### src/rtl/neuron_param_loader.sv
// Framed byte-stream loader for the LIF neuron's weights, decay shift and
// threshold. Bytes land in shadow registers; the active outputs are only
// rewritten in a single cycle once a whole frame has arrived, so the neuron
// never observes a mix of old and new parameters.
//
// state      | meaning
// -----------+-----------------------------------------------------------
// ST_SYNC    | waiting for the sync byte; other bytes flag frame_error
// ST_WEIGHTS | collecting weight bytes, least-significant byte first
// ST_SHIFT   | next byte carries the decay shift in bits 2:0
// ST_THRESH  | next byte carries the threshold (saturated if too wide)
// ST_COMMIT  | one cycle, in_ready low; shadow copied to active outputs
module neuron_param_loader #(
  parameter int          SYNAPSES       = 32,
  parameter int          THRESHOLD_BITS = $clog2(SYNAPSES) + 1,
  parameter logic [7:0]  SYNC_BYTE      = 8'hA5
) (
  input  logic                      clk,
  input  logic                      rst_n,
  input  logic [7:0]                in_data,
  input  logic                      in_valid,
  output logic                      in_ready,
  input  logic                      frame_abort,
  input  logic                      clear_error,
  output logic [SYNAPSES-1:0]       weights,
  output logic [2:0]                shift,
  output logic [THRESHOLD_BITS-1:0] threshold,
  output logic                      param_loaded,
  output logic                      frame_error
);

  localparam int W_BYTES = SYNAPSES / 8;
  localparam int CNT_W   = (W_BYTES > 1) ? $clog2(W_BYTES) : 1;
  localparam logic [CNT_W-1:0] LAST_IDX = CNT_W'(W_BYTES - 1);

  typedef enum logic [2:0] {
    ST_SYNC,
    ST_WEIGHTS,
    ST_SHIFT,
    ST_THRESH,
    ST_COMMIT
  } state_t;

  state_t                    state;
  state_t                    state_nxt;
  logic [CNT_W-1:0]          cnt;
  logic [SYNAPSES-1:0]       shadow_w;
  logic [2:0]                shadow_s;
  logic [THRESHOLD_BITS-1:0] shadow_t;
  logic [THRESHOLD_BITS-1:0] thr_conv;
  logic                      accept;
  logic                      abort_now;

  // in_ready is held low while in reset as well as during the commit cycle.
  assign in_ready  = rst_n && (state != ST_COMMIT);
  assign abort_now = frame_abort && (state != ST_COMMIT);
  assign accept    = in_valid && in_ready && !frame_abort;

  // Map the threshold byte onto the threshold width: zero-extend or saturate.
  always_comb begin
    thr_conv = THRESHOLD_BITS'(in_data);
    if (THRESHOLD_BITS < 8) begin
      if (int'(in_data) >= (1 << THRESHOLD_BITS)) thr_conv = '1;
    end
  end

  // State register.
  always_ff @(posedge clk or negedge rst_n) begin
    if (!rst_n) state <= ST_SYNC;
    else        state <= state_nxt;
  end

  // Next-state logic; abort returns to SYNC from any state but COMMIT.
  always_comb begin
    state_nxt = state;
    case (state)
      ST_SYNC: begin
        if (accept && (in_data == SYNC_BYTE)) state_nxt = ST_WEIGHTS;
      end
      ST_WEIGHTS: begin
        if (abort_now)                         state_nxt = ST_SYNC;
        else if (accept && (cnt == LAST_IDX))  state_nxt = ST_SHIFT;
      end
      ST_SHIFT: begin
        if (abort_now)   state_nxt = ST_SYNC;
        else if (accept) state_nxt = ST_THRESH;
      end
      ST_THRESH: begin
        if (abort_now)   state_nxt = ST_SYNC;
        else if (accept) state_nxt = ST_COMMIT;
      end
      ST_COMMIT: state_nxt = ST_SYNC;
      default:   state_nxt = ST_SYNC;
    endcase
  end

  // Shadow capture, atomic commit, load pulse and sticky sync error.
  always_ff @(posedge clk or negedge rst_n) begin
    if (!rst_n) begin
      cnt          <= '0;
      shadow_w     <= '0;
      shadow_s     <= '0;
      shadow_t     <= '0;
      weights      <= '0;
      shift        <= '0;
      threshold    <= '1;
      param_loaded <= 1'b0;
      frame_error  <= 1'b0;
    end else begin
      param_loaded <= (state == ST_COMMIT);
      if (state == ST_COMMIT) begin
        weights   <= shadow_w;
        shift     <= shadow_s;
        threshold <= shadow_t;
      end

      if (abort_now) begin
        cnt <= '0;
      end else if (accept) begin
        case (state)
          ST_SYNC: cnt <= '0;
          ST_WEIGHTS: begin
            shadow_w[{cnt, 3'b000} +: 8] <= in_data;
            cnt <= (cnt == LAST_IDX) ? '0 : cnt + 1'b1;
          end
          ST_SHIFT:  shadow_s <= in_data[2:0];
          ST_THRESH: shadow_t <= thr_conv;
          default: ;
        endcase
      end

      if (accept && (state == ST_SYNC) && (in_data != SYNC_BYTE)) frame_error <= 1'b1;
      else if (clear_error)                                         frame_error <= 1'b0;
    end
  end

endmodule

### config.mk
export PLATFORM = asap7
export DESIGN_NAME = neuron_param_loader
export DESIGN_NICKNAME = d
export VERILOG_FILES = /design/src/rtl/neuron_param_loader.sv
export SDC_FILE = /design/constraint.sdc
export NUM_CORES = 1
export LEC_CHECK = 0
export ABC_AREA = 0
export BUFFER_PORTS_ARGS = -buffer_cell BUFx2_ASAP7_75t_R
export CAP_MARGIN = 20
export CORE_UTILIZATION = 31
export CORNER = TC
export DETAILED_ROUTE_END_ITERATION = 12
export GPL_TIMING_DRIVEN = 0
export PLACE_DENSITY = 0.58
export SYNTH_ARGS = -nofsm -noshare
export SYNTH_HDL_FRONTEND = slang
export SYNTH_SLANG_ARGS = --single-unit
### constraint.sdc
# times in ps, capacitances in fF
create_clock -name clk -period 285 [get_ports clk]
set_clock_uncertainty 15 [all_clocks]
set_input_delay 42.75 -clock clk [delete_from_list [all_inputs] [get_ports clk]]
set_output_delay 42.75 -clock clk [all_outputs]
set_load 2 [all_outputs]
### asap7_excerpts/config.mk
# Some lines of asap7/config.mk
# The design's config.mk overrides what is set with ?=.
export DONT_USE_CELLS          = *x1p*_ASAP7* *xp*_ASAP7*
export DONT_USE_CELLS          += SDF* ICG*
export IO_PLACER_H             ?= M4
export IO_PLACER_V             ?= M5
export PLACE_DENSITY ?= 0.60
export MIN_ROUTING_LAYER       ?= M2
export MIN_CLK_ROUTING_LAYER   ?= M4
export MAX_ROUTING_LAYER       ?= M7
### asap7_excerpts/tech.lef
# Some lines of asap7/lef/asap7_tech_1x_201209.lef
LAYER M1
  TYPE ROUTING ;
  DIRECTION VERTICAL ;
  PITCH 0.036 ;
  WIDTH 0.018 ;
END M1
LAYER M2
  TYPE ROUTING ;
  DIRECTION HORIZONTAL ;
  WIDTH 0.018 ;
  PITCH 0.045 0.036 ;
END M2
LAYER M3
  TYPE ROUTING ;
  DIRECTION VERTICAL ;
  PITCH 0.036 ;
  WIDTH 0.018 ;
END M3
LAYER M4
  TYPE ROUTING ;
  DIRECTION HORIZONTAL ;
  PITCH 0.048 ;
  WIDTH 0.024 ;
END M4
LAYER M5
  TYPE ROUTING ;
  DIRECTION VERTICAL ;
  PITCH 0.048 ;
  WIDTH 0.024 ;
END M5
LAYER M6
  TYPE ROUTING ;
  DIRECTION HORIZONTAL ;
  PITCH 0.064 ;
  WIDTH 0.032 ;
END M6
LAYER M7
  TYPE ROUTING ;
  DIRECTION VERTICAL ;
  PITCH 0.064 ;
  WIDTH 0.032 ;
  TYPE ROUTING ;
  DIRECTION VERTICAL ;
END M7
# Some lines of asap7/lef/asap7sc7p5t_28_R_1x_220121a.lef
SITE asap7sc7p5t
  CLASS CORE ;
  SIZE 0.054 BY 0.270 ;
END asap7sc7p5t
### asap7_excerpts/setRC.tcl
# Some lines of asap7/setRC.tcl
# kohm/um and fF/um, for estimates until the routed wires are extracted.
set_layer_rc -layer M2 -resistance 4.62311E-02 -capacitance 1.84542E-01
set_layer_rc -layer M3 -resistance 3.63251E-02 -capacitance 1.53955E-01
set_layer_rc -layer M4 -resistance 2.03083E-02 -capacitance 1.89434E-01
set_layer_rc -layer M5 -resistance 1.93005E-02 -capacitance 1.71593E-01
set_layer_rc -layer M6 -resistance 1.18619E-02 -capacitance 1.76146E-01
set_layer_rc -layer M7 -resistance 1.25311E-02 -capacitance 1.47030E-01
set_wire_rc -signal -resistance 3.23151E-02 -capacitance 1.73323E-01
set_wire_rc -clock -resistance 5.13971E-02 -capacitance 1.44549E-01
### asap7_excerpts/cells.lib
/* Parts of the Liberty data used for synthesis and timing (excerpt, values as in the source). It
   holds, for a selection of cell families, the type with the most instances after synthesis (run
   1). It also covers part of the worst setup path after layout (run 1). Some of that path's arcs
   have their delay table, in full. Further tables are examples, with their first few index points
   only. All files have the units and conditions of the first. Other cells, attributes and tables
   are omitted. */
/* asap7/lib/NLDM/asap7sc7p5t_INVBUF_RVT_TT_nldm_220122.lib.gz */
library (asap7sc7p5t_INVBUF_RVT_TT_nldm_211120) {
  delay_model : table_lookup;
  capacitive_load_unit (1,ff);
  leakage_power_unit : "1pW";
  time_unit : "1ps";
  voltage_unit : "1V";
  nom_temperature : 25;
  nom_voltage : 0.7;
  operating_conditions (PVT_0P7V_25C) {
    process : 1;
    temperature : 25;
    voltage : 0.7;
  }
  lu_table_template (delay_template_7x7_x1) {
    variable_1 : input_net_transition;
    variable_2 : total_output_net_capacitance;
  }
  cell (BUFx3_ASAP7_75t_R) {
    area : 0.08748;
    pin (Y) {
      direction : output;
      function : "A";
      timing () {
        related_pin : "A";
        timing_sense : positive_unate;
        timing_type : combinational;
        cell_fall (delay_template_7x7_x1) {
          index_1 ("5, 10, 20, 40, 80, 160, 320");
          index_2 ("1.44, 2.88, 5.76, 11.52, 23.04, 46.08, 92.16");
          values ( \
            "16.6395, 18.8667, 22.6254, 29.2754, 41.9648, 67.0208, 116.975", \
            "18.3329, 20.5664, 24.3236, 30.9962, 43.6936, 68.7655, 118.733", \
            "22.0225, 24.2364, 27.9728, 34.4761, 47.1618, 72.2073, 122.171", \
            "28.2286, 30.5576, 34.4179, 41.1153, 53.6814, 78.6843, 128.637", \
            "36.802, 39.3076, 43.3931, 50.3196, 63.009, 88.0221, 137.98", \
            "48.5232, 51.374, 55.7983, 62.9923, 75.8811, 100.929, 150.946", \
            "64.3952, 67.6884, 72.6856, 80.5673, 93.6845, 118.575, 168.232" \
          );
        }
      }
    }
    pin (A) {
      direction : input;
      capacitance : 0.62959;
    }
  }
  cell (INVx1_ASAP7_75t_R) {
    area : 0.04374;
    leakage_power () {
      value : 51.1588;
    }
    pin (Y) {
      direction : output;
      function : "!A";
    }
    pin (A) {
      direction : input;
      capacitance : 0.619928;
    }
  }
}
/* asap7/lib/NLDM/asap7sc7p5t_OA_RVT_TT_nldm_211120.lib.gz */
library (asap7sc7p5t_OA_RVT_TT_nldm_211120) {
  cell (OA21x2_ASAP7_75t_R) {
    area : 0.10206;
    leakage_power () {
      value : 177.822;
    }
    pin (Y) {
      direction : output;
      function : "(A1 * B) + (A2 * B)";
    }
    pin (A1) {
      direction : input;
      capacitance : 0.554684;
    }
    pin (A2) {
      direction : input;
      capacitance : 0.584891;
    }
    pin (B) {
      direction : input;
      capacitance : 0.572654;
    }
  }
}
/* asap7/lib/NLDM/asap7sc7p5t_SEQ_RVT_TT_nldm_220123.lib */
library (asap7sc7p5t_SEQ_RVT_TT_nldm_220123) {
  lu_table_template (delay_template_7x7) {
    variable_1 : input_net_transition;
    variable_2 : total_output_net_capacitance;
  }
  power_lut_template (passive_power_template_7x1) {
    variable_1 : input_transition_time;
  }
  cell (DFFASRHQNx1_ASAP7_75t_R) {
    area : 0.37908;
    leakage_power () {
      value : 288.555;
    }
    pin (QN) {
      direction : output;
      function : "IQN";
      timing () {
        related_pin : "CLK";
        timing_sense : non_unate;
        timing_type : rising_edge;
        cell_fall (delay_template_7x7) {
          index_1 ("5, 10, 20, 40, 80, 160, 320");
          index_2 ("0.72, 1.44, 2.88, 5.76, 11.52, 23.04, 46.08");
          values ( \
            "52.3163, 58.133, 67.2161, 80.6453, 102.26, 141.037, 216.121", \
            "54.0278, 59.8579, 68.9454, 82.3745, 103.994, 142.767, 217.848", \
            "57.3852, 63.2169, 72.3062, 85.7377, 107.359, 146.133, 221.215", \
            "63.0432, 68.8819, 77.9739, 91.4094, 113.046, 151.79, 226.828", \
            "71.2421, 77.1001, 86.1947, 99.6339, 121.274, 160.028, 235.072", \
            "82.509, 88.3227, 97.4044, 110.844, 132.466, 171.227, 246.26", \
            "97.6352, 103.419, 112.47, 125.896, 147.549, 186.348, 261.403" \
          );
        }
      }
    }
    pin (CLK) {
      direction : input;
      capacitance : 0.462899;
      internal_power () {
        when : "(!D * !RESETN * !SETN * !QN)";
        rise_power (passive_power_template_7x1) {
          index_1 ("5, 10, 20");
          values ( \
            "0.267014, 0.264108, 0.259228" \
          );
        }
      }
    }
    pin (D) {
      direction : input;
      capacitance : 0.561679;
    }
    pin (RESETN) {
      direction : input;
      capacitance : 0.73979;
    }
    pin (SETN) {
      direction : input;
      capacitance : 1.07945;
    }
    ff (IQN,IQNN) {
      clear : "!SETN";
      clocked_on : "CLK";
      next_state : "!D";
      preset : "!RESETN";
    }
  }
}
/* asap7/lib/NLDM/asap7sc7p5t_SIMPLE_RVT_TT_nldm_211120.lib.gz */
library (asap7sc7p5t_SIMPLE_RVT_TT_nldm_211120) {
  cell (NAND2x1_ASAP7_75t_R) {
    area : 0.08748;
    leakage_power () {
      value : 91.2355;
    }
    pin (Y) {
      direction : output;
      function : "(!A) + (!B)";
    }
    pin (A) {
      direction : input;
      capacitance : 0.990183;
    }
    pin (B) {
      direction : input;
      capacitance : 0.990331;
    }
  }
  cell (NOR2x1_ASAP7_75t_R) {
    area : 0.08748;
    leakage_power () {
      value : 82.0628;
    }
    pin (Y) {
      direction : output;
      function : "(!A * !B)";
    }
    pin (A) {
      direction : input;
      capacitance : 1.00136;
    }
    pin (B) {
      direction : input;
      capacitance : 1.01718;
    }
  }
}
==> Word-level counts from Yosys, hierarchy flattened <==
Cells that the tools add are included.
Widths: inputs -> output; s select.
{ "op_classes": {"n_addsub": 2, "magnitude_cmp": 1, "n_eq_ne": 12, "shift": 2, "n_mux": 16, "bitwise": 1, "reduce_logical": 18} }
{ "ops": {"columns": ["cell", "n"], "rows": [
  ["$bwmux 32", 1],
  ["$shift 8x7->32 const A", 1],
  ["$shiftx 8x7->32", 1],
  ["$mux 3", 7],
  ["$ne 3x3->1 const B", 4],
  ["$pmux 3 s4", 1],
  ["$reduce_and 3->1", 3],
  ["$eq 8x8->1 const B", 1],
  ["$ge 8x7->1 const B", 1],
  ["$logic_and 1x1->1", 8],
  ["$ne 8x8->1 const B", 1],
  ["$neg 5->7", 1],
  ["$eq 3x2->1 const B", 2],
  ["$mux 2", 3],
  ["$mux 6", 1],
  ["$pmux 2 s2", 1],
  ["$reduce_and 4->1", 1],
  ["$reduce_bool 2->1", 2],
  ["$eq 3x1->1 const B", 1],
  ["$eq 3x3->1 const B", 1],
  ["$logic_not 3->1", 1],
  ["$reduce_bool 3->1", 1],
  ["$add 2x1->2 const B", 1],
  ["$eq 2x2->1 const B", 1],
  ["other kinds (5)", 6]
]} }
{ "word_totals": {"ff_bits": 89, "in_bits": 13, "output_inout_bits": 44, "wordCells": 62} }

==> Longest topological paths before layout <==
Gate-level depths: netlist (run 1).
{ "logic_depth": {"word_depth": 8, "depth_mapped": 7, "depth_no_buf": 6} }

==> Worst setup path before layout (run 1) <==
Ideal clock, no wire load.
{ "synth_path": {"kind": "reg2reg", "start": "register state[1]", "end": "register shadow_w[30]", "setup_ps": 18.8, "arrival_time_ps": 254.8, "slack_ps": -3.7, "stages_incl_launch_ff": 8, "synth_period_minus_slack_ps": 288.7, "path_cell_list": "DFFASRHQNx1 -> INVx1 -> OR4x1 -> OR4x1 -> BUFx3 -> BUFx4f -> NAND2x1 -> OA21x2"} }
{ "synth_between": {"elab_chain_cells": 5} }
{ "synth_lines": {"columns": ["item", "line", "source"], "rows": [
  ["start: declaration", "44", "state_t state;"],
  ["start signal: assignment", "70", "else state <= state_nxt;"],
  ["$ne 3x3->1", "55, 56", null],
  ["$logic_and 1x1->1", "55", "assign in_ready = rst_n && (state != ST_COMMIT);"],
  ["$logic_and 1x1->1 (2 in a row)", "57", "assign accept = in_valid && in_ready && !frame_abort;"],
  ["$reduce_and 3->1 (no line) (*)", null, null],
  ["end signal: indexed assignment", "123", "shadow_w[{cnt, 3'b000} +: 8] <= in_data;"],
  ["end: declaration", "47", "logic [SYNAPSES-1:0] shadow_w;"]
]} }
Every way passes the cells marked *; elsewhere a longest branch is shown, timed or not.
A chain may end at the register's enable or synchronous reset.

==> Worst setup path in the final report (run 1) <==
{ "layout_path": {"start": "register state[1]", "end": "output port in_ready"} }
{ "layout_between": {"elab_chain_cells": 2} }
{ "layout_lines": {"columns": ["item", "line", "source"], "rows": [
  ["$ne 3x3->1", "55", null],
  ["$logic_and 1x1->1", "55", null],
  ["end: declaration", "22", "output logic in_ready,"]
]} }
No other way between the ends.

==> Use of the excerpt's cells after synthesis (run 1) <==
{ "synth_cells_by_type": {"columns": ["lib_cell", "n", "total_area_um2"], "rows": [
  ["DFFASRHQNx1", 89, 33.738],
  ["INVx1", 58, 2.537],
  ["OA21x2", 55, 5.613],
  ["NAND2x1", 45, 3.937],
  ["NOR2x1", 30, 2.624],
  ["BUFx3", 5, 0.437],
  ["other types (23)", 90, 9.317],
  ["total", 372, 58.203]
]} }

==> Worst setup path after layout (run 1), arc by arc <==
With extracted wires. A load is pins plus wire; the timer also models wire resistance, so a delay can differ from the table's value at that load.
{ "layout_path_start": {"kind": "reg2out", "launch_clk_at_ps": 63.7} }
{ "layout_arcs": {"columns": ["lib_cell", "arc", "edges", "input_wire_delay_ps", "input_transition_ps", "fanout", "load_cap_fF", "cell_delay_ps", "out_arrival_ps"], "rows": [
  ["DFFASRHQNx1", "CLK->QN", "rise->fall", 0.0, 23.7, 2, 2.22, 69.1, 132.8],
  ["BUFx3", "A->Y", "fall->fall", 0.2, 34.2, 1, 2.40, 27.8, 160.9],
  ["NAND2x2", "B->Y", "fall->rise", 0.3, 11.1, 2, 1.98, 11.8, 172.9],
  ["OR2x6", "B->Y", "rise->rise", 0.2, 16.5, 4, 4.02, 24.9, 198.0],
  ["AND2x4", "A->Y", "rise->rise", 0.2, 13.0, 1, 1.79, 19.5, 217.8],
  ["BUFx6f", "A->Y", "rise->rise", 0.4, 9.3, 1, 2.43, 15.7, 233.9]
]} }
{ "layout_path_end": {"arrival_time_ps": 234.2, "required_time_ps": 227.2, "slack_ps": -6.9} }

==> summary.txt, run 1 <==
ROUTING
-------------------------------------------------------------------------------------------
Antenna violation net count after detailed routing                                        0
Total routed wirelength                                                             1180 µm
Number of design-rule violations left by the first detailed-router iteration             96
Average wire per standard cell                                                      1.80 µm
Routed via count divided by cell count                                                 5.86
M4 routed wirelength                                                                 105 µm
M2 routed wirelength after detailed routing                                          462 µm
M3 wirelength from detailed routing                                                  566 µm
Detailed-route via count                                                               3840
First-pass detailed-route iteration total                                                 4
DRC violation count after routing                                                         0

CLOCKING
-------------------------------------------------------------------------------------------
Register clock-pin slew on the reported worst setup and hold paths                    24 ps
Sinks on Clock Net                                                                       89
CTS tree                                                                              built
Clock latency on the worst-skew pair                                                  64 ps
Cell chosen for the clock root                                                 BUFx4_ASAP7_75t_R
Number of buffers created by CTS                                                          9
Max clock buf depth                                                                       2
Max H-tree Level                                                                          3

FLOORPLANNING
-------------------------------------------------------------------------------------------
Count of standard-cell rows                                                              50
Starting density of the core                                                          0.316
Die extent in x                                                                     15.7 µm
Full die area                                                                       247 µm²
Vertical extent of the die                                                          15.7 µm
Placeable core region                                                               184 µm²
I/O pins                                                                                 57

FINISH
-------------------------------------------------------------------------------------------
Non-filler instance count after layout                                                  655
Total of fill cells in the finished design                                              940
Synthesis-to-finish area growth                                                       27.4%
Net count of the finished layout                                                        565
Multi-input gate area in the final layout                                          19.9 µm²
Register Area                                                                      33.7 µm²
Final design utilization                                                              0.402
Fraction of final layout cells sized beyond drive strength 1                          0.351
Diode count                                                                               0

CRITICAL PATH
-------------------------------------------------------------------------------------------
Kind of start point of the critical path                                          flip-flop
Cell family with the largest share of critical-path delay                        flip-flops
R2r endpoint                                                                   shadow_w[30]
CP Cell Sequence                                                               BUFx3, NAND2x2, OR2x6, AND2x4, BUFx6f
Number of buffer and inverter instances along the worst setup path                        2
R2R Path Start                                                                     state[2]
Logic depth of the worst register-to-register path                                        6
Data arrival time of the critical path                                               234 ps
Req. time, crit path                                                                 227 ps
Critical path's slowest cell                                                   DFFASRHQNx1_ASAP7_75t_R
Critical-path maximum fanout                                                              4
Category of the worst setup path capture point                                 primary output
CP Class                                                                         reg -> out
Source of the critical timing path                                                 state[1]
Reg-to-reg slack, setup                                                                3 ps
Biggest cell delay along the critical path                                            69 ps

STA
-------------------------------------------------------------------------------------------
Relative max-transition margin                                                        0.336
Achievable clock frequency                                                         3430 MHz
Final hold violation count                                                                0
Setup violation total in the final timing report                                          1
Post-layout minimum cycle time                                                       292 ps
Worst-margin pin slew                                                                213 ps
Setup repair after global routing missed its margin                                    true
Final period util                                                                      1.02
Pins over their slew limit                                                                0
Slack of the critical path                                                         -6.93 ps

SYNTH
-------------------------------------------------------------------------------------------
Post-synthesis cell type count                                                           29
Primary flip-flop cell chosen by synthesis mapping                             DFFASRHQNx1_ASAP7_75t_R
Library cell with the highest instance count after synthesis                   DFFASRHQNx1_ASAP7_75t_R
List of most frequent post-synthesis cells                                     DFFASRHQNx1_ASAP7_75t_R, INVx1_ASAP7_75t_R, OA21x2_ASAP7_75t_R
Mapped cell area                                                                   58.2 µm²
Share of async-settable or async-resettable flops after synthesis                      1.00
Dominant cell type by area after synthesis                                     DFFASRHQNx1_ASAP7_75t_R
Post-synthesis sequential area ratio                                                  0.580
Share of the synthesized area in the top cell type                                    0.580
Largest cells by area after synthesis                                          DFFASRHQNx1_ASAP7_75t_R, OA21x2_ASAP7_75t_R, NAND2x1_ASAP7_75t_R, NOR2x1_ASAP7_75t_R, INVx1_ASAP7_75t_R
Yosys warnings                                                                            1
Instance count of the mapped netlist                                                    372
Register bit total from synthesis                                                        89
Average instance area after synthesis                                             0.156 µm²

PLACED DESIGN
-------------------------------------------------------------------------------------------
Worst slack at placement                                                           -41.3 ps
Input/output buffers                                                                     54
Cell Count Post-Placement                                                               616
GP Congestion                                                                         0.578
Post-detailed-placement half-perimeter wirelength                                    801 µm

GLOBAL ROUTE
-------------------------------------------------------------------------------------------
Maximum number of pins on one net before global-route repair                             46
Via count of the first global-routing pass                                             3688
Total routing usage reported by global routing                                       0.0608
First-pass GRT wire length                                                          1890 µm
Total gr overflow                                                                         0

RUN STATUS
-------------------------------------------------------------------------------------------
Status                                                                         finished, violations left
Violations in the final reports                                                setup timing

WORST HOLD PATH
-------------------------------------------------------------------------------------------
Class of the most critical hold timing path                                     in -> async

POWER AND IR DROP
-------------------------------------------------------------------------------------------
Power per standard cell area                                                    7340 nW/µm²
Cell leakage power                                                                0.0595 µW
Maximum vdd ir drop                                                                 2.01 mV

FLOW RUN
-------------------------------------------------------------------------------------------
Count of maximum capacitance violations                                                   0

==> area by class of cell <==
class | count | area share
plain buffers | 20 | 0.0309
clock buffers | 14 | 0.0201
inverters | 61 | 0.0376
multi-input cells | 200 | 0.268
flip-flops and latches | 89 | 0.455
well taps | 100 | 0.0393
tie cells | 89 | 0.0525
repair buffers | 82 | 0.0966
==> through the flow <==
step	total power (µW)	hold slack, ps	instance area (µm²)	setup TNS (ps)
after floorplan	316	1.08	62.1	0
after global placement	339	40.9	69.0	-8706
after detailed placement	343	23.3	69.9	-1165
after CTS	549	0.396	73.4	-8.66
after global routing	567	5.78	74.1	-49.7
final	544	7.76	74.1	-6.93
==> how the worst max path moves through the flow <==
stage / end / slack [ps] / depth (start not counted)
finish: in_ready / -7 / 5
global route: in_ready / -19 / 5
CTS: in_ready / -9 / 5
detailed placement: shadow_w[30] / -41 / 9
global placement: shadow_w[30] / -201 / 8
floorplan: shadow_w[30] / 0.2 / 7
==> layout by cell type, fill, tap and decap left out, drive strengths merged <==
master | synthesis | routed
AND2 | 3 | 3
AO21 | 29 | 29
AOI21 | 1 | 1
AO32 | 1 | 1
OAI21 | 3 | 3
DFFASRHQN | 89 | 89
OR4 | 12 | 12
BUF | 21 | 116
OR2 | 2 | 2
OA22 | 1 | 1
OR3 | 7 | 7
AND3 | 2 | 2
INV | 61 | 61
NOR2 | 30 | 30
AND4 | 3 | 3
TIEHI | 1 | 89
AND5 | 5 | 5
NAND2 | 45 | 45
OR5 | 1 | 1
OA21 | 55 | 55
==> worst min-delay path: cells and delay by family <==
kind,cells,cell delay [ps]
buffers and inverters,4,74
==> registers in the layout, summed over array words and instances, names as in the netlist <==
signal        cells
param_loaded      1
shadow_w         32
shadow_s          3
weights          32
shift             3
threshold         6
shadow_t          6
frame_error       1
state             3
cnt               2
==> where the power goes <==
part | total (µW) | switching (µW) | internal, µW
Combinational | 66.9 | 38.8 | 28.1
Clock | 204 | 113 | 90.6
Sequential | 273 | 4.68 | 268
Total | 544 | 157 | 387
==> logic make-up after synthesis <==
family,Yosys count,synth area share
and+or+nand+nor,110,0.182
AOI/OAI and AO/OA,90,0.154
DFF,89,0.580
buffers and inverters,82,0.0839
other,1,0.000752
==> metal layers <==
metal  GRT usage  up-vias  share of wire
M5        0.0242        0          0.035
M2         0.136     2138           0.39
M3         0.117      205           0.48
M7             0        -              0
M1             -     1455              -
M6             0        0              0
M4        0.0216       42          0.089
==> repair_timing <==
item | CTS | global route
resized for setup | 6 | 8
endpoints found under the hold margin | 115 | 4
gates cloned | 0 | 2
hold buffers | 14 | 1
setup buffers | 7 | 2
pin swaps | 3 | 3
setup endpoints to repair | 67 | 25
No activity file was read; power rests on OpenSTA's default activity.
==> run 2, diff against run 1 <==
CORE_ASPECT_RATIO = 0.6   (was default)
==> run 2 against run 1 <==
Compared with the run above:
- the flow still finishes with violations (setup timing)
- global-route usage is 0.16 points higher
- via count increased by 2.2%
- combinational power up 4.0%
- critical endpoint unchanged
- sequential power hardly changed
- register-to-register slack worse by 7 ps
- non-clock buffer count rose by 9
- worst setup slack improved by 1.7 ps
- power rose by 4.5%
- critical path type unchanged
==> summary.txt, run 2 (synthesis gave the netlist of run 1 again) <==
CRITICAL PATH
-------------------------------------------------------------------------------------------
CP Class                                                                         reg -> out
Data arrival time of the critical path                                               233 ps   -2 ps
Critical-path maximum fanout                                                              4   unchanged
Category of the worst setup path capture point                                 primary output
Req. time, crit path                                                                 227 ps   about the same
Kind of start point of the critical path                                          flip-flop

CLOCKING
-------------------------------------------------------------------------------------------
Number of buffers created by CTS                                                          9   unchanged
Max H-tree Level                                                                          3   unchanged
Cell chosen for the clock root                                                 BUFx4_ASAP7_75t_R
Clock latency on the worst-skew pair                                                  66 ps   +2 ps
Register clock-pin slew on the reported worst setup and hold paths                    28 ps   +4 ps
CTS tree                                                                              built
Max clock buf depth                                                                       2   unchanged
Sinks on Clock Net                                                                       89   unchanged

GLOBAL ROUTE
-------------------------------------------------------------------------------------------
First-pass GRT wire length                                                          1960 µm   +3.9%
Total gr overflow                                                                         0   unchanged
Maximum number of pins on one net before global-route repair                             46   unchanged
Via count of the first global-routing pass                                             3661   -0.73%
Total routing usage reported by global routing                                       0.0624   +0.00155

RUN STATUS
-------------------------------------------------------------------------------------------
Status                                                                         finished, violations left
Violations in the final reports                                                setup timing

FLOORPLANNING
-------------------------------------------------------------------------------------------
Placeable core region                                                               186 µm²   +0.81%
Count of standard-cell rows                                                              39   -22%
I/O pins                                                                                 57   unchanged
Vertical extent of the die                                                          12.6 µm   -20%
Full die area                                                                       248 µm²   +0.72%
Starting density of the core                                                          0.313   -0.00255
Die extent in x                                                                     19.7 µm   +25%

FINISH
-------------------------------------------------------------------------------------------
Fraction of final layout cells sized beyond drive strength 1                          0.360   +0.00907
Total of fill cells in the finished design                                              914   -2.8%
Register Area                                                                      33.7 µm²   unchanged
Largest registers                                                              shadow_w x32, weights x32
Diode count                                                                               0   unchanged
Synthesis-to-finish area growth                                                       28.7%
Multi-input gate area in the final layout                                          19.8 µm²   -0.29%
Final design utilization                                                              0.403   +0.000832
Net count of the finished layout                                                        574   +1.6%
Commonest cells after routing, fill and taps aside                             DFFASRHQNx1_ASAP7_75t_R, TIEHIx1_ASAP7_75t_R, BUFx2_ASAP7_75t_R, INVx1_ASAP7_75t_R, OA21x2_ASAP7_75t_R

STA
-------------------------------------------------------------------------------------------
Achievable clock frequency                                                         3450 MHz   +0.58%
Relative max-transition margin                                                        0.747   +0.411
Final hold violation count                                                                0   unchanged
Setup repair after global routing missed its margin                                    true
Post-layout minimum cycle time                                                       290 ps   -1.68 ps
Slack of the critical path                                                         -5.25 ps   +1.68 ps
Worst-margin pin slew                                                               81.1 ps   -131 ps
Setup violation total in the final timing report                                          6   +5
Pins over their slew limit                                                                0   unchanged
Final period util                                                                      1.02   -0.00591

POWER AND IR DROP
-------------------------------------------------------------------------------------------
Post-layout total power                                                              568 µW   +4.5%
Switching part of the total                                                           0.314   +0.0254
Net switching component of the power                                                 178 µW   +14%
Maximum vdd ir drop                                                                 2.93 mV   +46%
Comb pwr share                                                                        0.122   about the same
Portion of total power attributed to sequential cells                                 0.479   -0.023
Power per standard cell area                                                    7590 nW/µm²   +3.4%
Proportion of power drawn by the clock network                                        0.398   +0.023
Cell leakage power                                                                0.0624 µW   +4.9%
Internal power                                                                       390 µW   +0.73%

ROUTING
-------------------------------------------------------------------------------------------
Routed via count divided by cell count                                                 6.09   +3.9%
M2 routed wirelength after detailed routing                                          566 µm   +23%
M3 wirelength from detailed routing                                                  540 µm   -4.6%
First-pass detailed-route iteration total                                                 4   unchanged
Antenna violation net count after detailed routing                                        0   unchanged
M4 routed wirelength                                                                 118 µm   +12%
DRC violation count after routing                                                         0   unchanged
Detailed-route via count                                                               3924   +2.2%
Number of design-rule violations left by the first detailed-router iteration             71   -26%
Total routed wirelength                                                             1260 µm   +6.8%
Average wire per standard cell                                                      1.95 µm   +8.6%

PLACED DESIGN
-------------------------------------------------------------------------------------------
Post-detailed-placement half-perimeter wirelength                                    850 µm   +6.1%
GP Congestion                                                                         0.547   -5.5%
Input/output buffers                                                                     54   unchanged

FLOW RUN
-------------------------------------------------------------------------------------------
Count of maximum capacitance violations                                                   0   unchanged

WORST HOLD PATH
-------------------------------------------------------------------------------------------
Class of the most critical hold timing path                                       in -> reg

==> run 2: power by group through the flow <==
stage               clock [µW]  sequential, µW  combinational, µW
finish                     226             272               69.6
global route               240             273               74.1
CTS                        230             272               67.8
detailed placement           0             281               61.6
global placement             0             282               57.6
floorplan                    0             281               35.4
==> run 2: final timing paths <==
check / from / to / slack [ps] / cells after the start
max in group asynchronous: rst_n / shadow_t[5] / 169 / 5
min: frame_abort / state[1] / 7 / 4
max reg2reg: state[2] / shadow_w[30] / -4 / 7
min in group asynchronous: rst_n / param_loaded / 12 / 4
max: state[1] / in_ready / -5 / 5
min reg2reg: frame_error / frame_error / 41 / 1
==> run 2: critical path, cell delays in order (launching register included) <==
cell and delay (ps):
DFFASRHQNx1_ASAP7_75t_R 68, BUFx3_ASAP7_75t_R 27, NAND2x2_ASAP7_75t_R 12, OR2x6_ASAP7_75t_R 24
AND2x4_ASAP7_75t_R 19, BUFx6f_ASAP7_75t_R 15
==> run 2: routing by layer <==
layer,vias up,share of wire,global-route usage
M1,1475,-,-
M2,2180,0.45,0.163
M3,231,0.43,0.108
M4,38,0.094,0.0241
M5,0,0.025,0.0146
M6,0,0,0
M7,-,0,0
==> run 2: area by class of cell <==
| cell class | count | share of cell area |
|---|---|---|
| Multi-Input combinational cell | 200 | 0.264 |
| Buffer | 21 | 0.0339 |
| Clock buffer | 11 | 0.0173 |
| Sequential cell | 89 | 0.451 |
| Clock inverter | 5 | 0.00604 |
| Timing Repair Buffer | 90 | 0.108 |
| Tie cell | 89 | 0.0520 |
| Inverter | 61 | 0.0370 |
| Tap cell | 78 | 0.0304 |
==> run 2: stage by stage <==
| step | worst slack, ps | std cells | instance area [µm²] | hold slack [ps] | setup TNS (ps) |
|---|---|---|---|---|---|
| after global routing | -12.5 | 644 | 74.9 | 5.68 | -49.7 |
| after floorplan | 0.171 | 460 | 62.1 | 1.08 | 0 |
| after CTS | -4.86 | 639 | 74.1 | 5.54 | -4.86 |
| after detailed placement | -90.9 | 594 | 69.1 | 30.7 | -3424 |
| after global placement | -207 | 592 | 68.3 | 41.0 | -8990 |
| final | -5.25 | 644 | 74.9 | 7.28 | -13.6 |
==> run 2: what timing repair did <==
action | in CTS | in global routing
pin swaps | 3 | 3
resized for setup | 11 | 4
gates cloned | 1 | 1
setup buffers | 13 | 4
hold buffers | 15 | 0
hold endpoints to repair | 76 | 0
setup endpoints to repair | 83 | 22
==> run 3, diff against run 2 <==
CAP_MARGIN = 10   (was 20)
PLACE_DENSITY = 0.48   (was 0.58)
==> run 3 against run 2 <==
Compared with the run above:
- combinational power decreased by 6.8%
- non-clock buffer count decreased by 6
- global-route usage down 0.13 points
- largest power group unchanged
- the flow still finishes with violations (setup timing)
- power grew 0.88%
- critical endpoint unchanged
- utilization decreased by 0.41 points
- design area fell by 1.0%
==> summary.txt, run 3 (synthesis gave the netlist of run 1 again) <==
PLACED DESIGN
-------------------------------------------------------------------------------------------
Cell Count Post-Placement                                                               594   unchanged
GP Congestion                                                                         0.519   -5.0%
Post-detailed-placement half-perimeter wirelength                                    821 µm   -3.5%
Worst slack at placement                                                           -77.5 ps   +13.5 ps
Input/output buffers                                                                     54   unchanged

FLOORPLANNING
-------------------------------------------------------------------------------------------
Full die area                                                                       248 µm²   unchanged
I/O pins                                                                                 57   unchanged
Die extent in x                                                                     19.7 µm   unchanged
Count of standard-cell rows                                                              39   unchanged
Starting density of the core                                                          0.313   unchanged
Vertical extent of the die                                                          12.6 µm   unchanged
Placeable core region                                                               186 µm²   unchanged

POWER AND IR DROP
-------------------------------------------------------------------------------------------
Cell leakage power                                                                0.0610 µW   -2.3%
Portion of total power attributed to sequential cells                                 0.475   -0.004
Net switching component of the power                                                 176 µW   -1.4%
Post-layout total power                                                              573 µW   +0.88%
Internal power                                                                       397 µW   +1.9%
Proportion of power drawn by the clock network                                        0.412   +0.014
Comb pwr share                                                                        0.113   -0.009
Power per standard cell area                                                    7730 nW/µm²   +1.9%
Switching part of the total                                                           0.307   -0.00705
Maximum vdd ir drop                                                                 2.74 mV   -6.6%

STA
-------------------------------------------------------------------------------------------
Slack of the critical path                                                         -4.09 ps   +1.16 ps
Post-layout minimum cycle time                                                       289 ps   -1.16 ps
Final hold violation count                                                                0   unchanged
Worst-margin pin slew                                                                112 ps   +30.9 ps
Relative max-transition margin                                                        0.650   -0.0965
Achievable clock frequency                                                         3460 MHz   +0.40%
Setup repair after global routing missed its margin                                    true
Setup violation total in the final timing report                                          1   -5
Pins over their slew limit                                                                0   unchanged
Final Hold Slack                                                                    3.30 ps   -3.98 ps
Final period util                                                                      1.01   -0.00408

CRITICAL PATH
-------------------------------------------------------------------------------------------
R2R Path Start                                                                     state[1]
Critical-path maximum fanout                                                              5   +1
Reg-to-reg slack, setup                                                                4 ps   +8 ps
Data arrival time of the critical path                                               231 ps   about the same
Source of the critical timing path                                                 state[1]
Req. time, crit path                                                                 227 ps   about the same
R2r endpoint                                                                   shadow_w[28]
End of the critical path                                                           in_ready
Kind of start point of the critical path                                          flip-flop
Category of the worst setup path capture point                                 primary output
CP Class                                                                         reg -> out
Logic depth of the worst register-to-register path                                        8   +1

FINISH
-------------------------------------------------------------------------------------------
Non-filler instance count after layout                                                  638   -0.93%
Commonest cells after routing, fill and taps aside                             DFFASRHQNx1_ASAP7_75t_R, TIEHIx1_ASAP7_75t_R, BUFx2_ASAP7_75t_R, INVx1_ASAP7_75t_R, OA21x2_ASAP7_75t_R
Net count of the finished layout                                                        568   -1.0%
Largest registers                                                              shadow_w x32, weights x32
Diode count                                                                               0   unchanged
Final design utilization                                                              0.399   -0.00408
Synthesis-to-finish area growth                                                       27.4%
Total of fill cells in the finished design                                              948   +3.7%
Fraction of final layout cells sized beyond drive strength 1                          0.354   -0.00685

ROUTING
-------------------------------------------------------------------------------------------
Routed via count divided by cell count                                                 6.20   +1.8%
DRC violation count after routing                                                         0   unchanged
First-pass detailed-route iteration total                                                 3   -1
Total routed wirelength                                                             1220 µm   -2.8%
Detailed-route via count                                                               3958   +0.87%
Antenna violation net count after detailed routing                                        0   unchanged
Average wire per standard cell                                                      1.91 µm   -1.9%
Number of design-rule violations left by the first detailed-router iteration            109   +54%

WORST HOLD PATH
-------------------------------------------------------------------------------------------
Class of the most critical hold timing path                                     in -> async

CLOCKING
-------------------------------------------------------------------------------------------
Number of buffers created by CTS                                                          9   unchanged
CTS tree                                                                              built
Max clock buf depth                                                                       2   unchanged
Register clock-pin slew on the reported worst setup and hold paths                    28 ps   about the same
Cell chosen for the clock root                                                 BUFx4_ASAP7_75t_R
Sinks on Clock Net                                                                       89   unchanged
Max H-tree Level                                                                          3   unchanged
Clock latency on the worst-skew pair                                                  65 ps   about the same

GLOBAL ROUTE
-------------------------------------------------------------------------------------------
Via count of the first global-routing pass                                             3663   +0.055%
Maximum number of pins on one net before global-route repair                             34   -26%
Total gr overflow                                                                         0   unchanged
Total routing usage reported by global routing                                       0.0611   -0.00134
First-pass GRT wire length                                                          1920 µm   -2.0%

RUN STATUS
-------------------------------------------------------------------------------------------
Violations in the final reports                                                setup timing
Status                                                                         finished, violations left

FLOW RUN
-------------------------------------------------------------------------------------------
Count of maximum capacitance violations                                                   0   unchanged

## run 3: changes by cell type in the layout (fill, tap and decap cells not counted), sizes merged
cell | before | now
BUF | 122 | 117
CKINVDC | 0 | 1
INV | 66 | 64
## run 3: cell type report
cell class                      instances  area (µm²)  share of cell area
Multi-Input combinational cell        200        19.7               0.266
Tie cell                               89        3.89              0.0525
Timing Repair Buffer                   84        7.23              0.0976
Inverter                               61        2.77              0.0374
Sequential cell                        89        33.7               0.455
Buffer                                 21        2.41              0.0325
Clock inverter                          4       0.598             0.00806
Tap cell                               78        2.27              0.0307
Clock buffer                           12        1.47              0.0199
## run 3: worst min path at each step
stage / from / end / slack [ps] / cells past startpoint
final: rst_n / shadow_w[24] / 3 / 4
after CTS: rst_n / shadow_w[24] / 5 / 4
after global routing: rst_n / shadow_w[24] / 3 / 4
after detailed placement: rst_n / param_loaded / 40 / 1
after global placement: clear_error / frame_error / 41 / 2
after floorplan: rst_n / threshold[0] / 1 / 0
## run 3: power groups by stage
stage | combinational, µW | clock [µW] | sequential, µW
6_report | 64.9 | 236 | 272
3_3_place_gp | 58.0 | 0 | 282
3_5_place_dp | 61.2 | 0 | 281
4_1_cts | 65.1 | 241 | 272
2_1_floorplan | 35.4 | 0 | 281
5_1_grt | 69.6 | 252 | 273
## run 3: metrics by stage
| stage | TNS [ps] | area (µm²) |
|---|---|---|
| floorplan | 0 | 62.1 |
| global placement | -9400 | 68.3 |
| detailed placement | -2778 | 69.0 |
| CTS | -4.83 | 73.6 |
| global route | -45.4 | 74.1 |
| finish | -4.09 | 74.1 |
## run 3: critical path: stages, from the launching register on
cell and delay (ps):
DFFASRHQNx1_ASAP7_75t_R 66, BUFx3_ASAP7_75t_R 26, NAND2x2_ASAP7_75t_R 13, OR2x6_ASAP7_75t_R 25, AND2x4_ASAP7_75t_R 20, BUFx6f_ASAP7_75t_R 15
## run 3: metal layers
layer	vias to the layer above	part of all wire	GRT usage	wire length [µm]
M1	1463	-	-	-
M5	0	0.025	0.0129	31
M4	39	0.074	0.0227	90
M2	2295	0.47	0.161	576
M3	161	0.43	0.106	523
M6	0	0	0	0
M7	-	0	0	0
## run 3: repair_timing
| item | 4_1_cts | 5_1_grt |
|---|---|---|
| hold endpoints to repair | 57 | 0 |
| setup buffers | 11 | 3 |
| hold buffers | 13 | 0 |
| setup endpoints to repair | 74 | 28 |
| cloned | 0 | 1 |
| pin swaps | 3 | 3 |
| gates resized for setup | 7 | 6 |
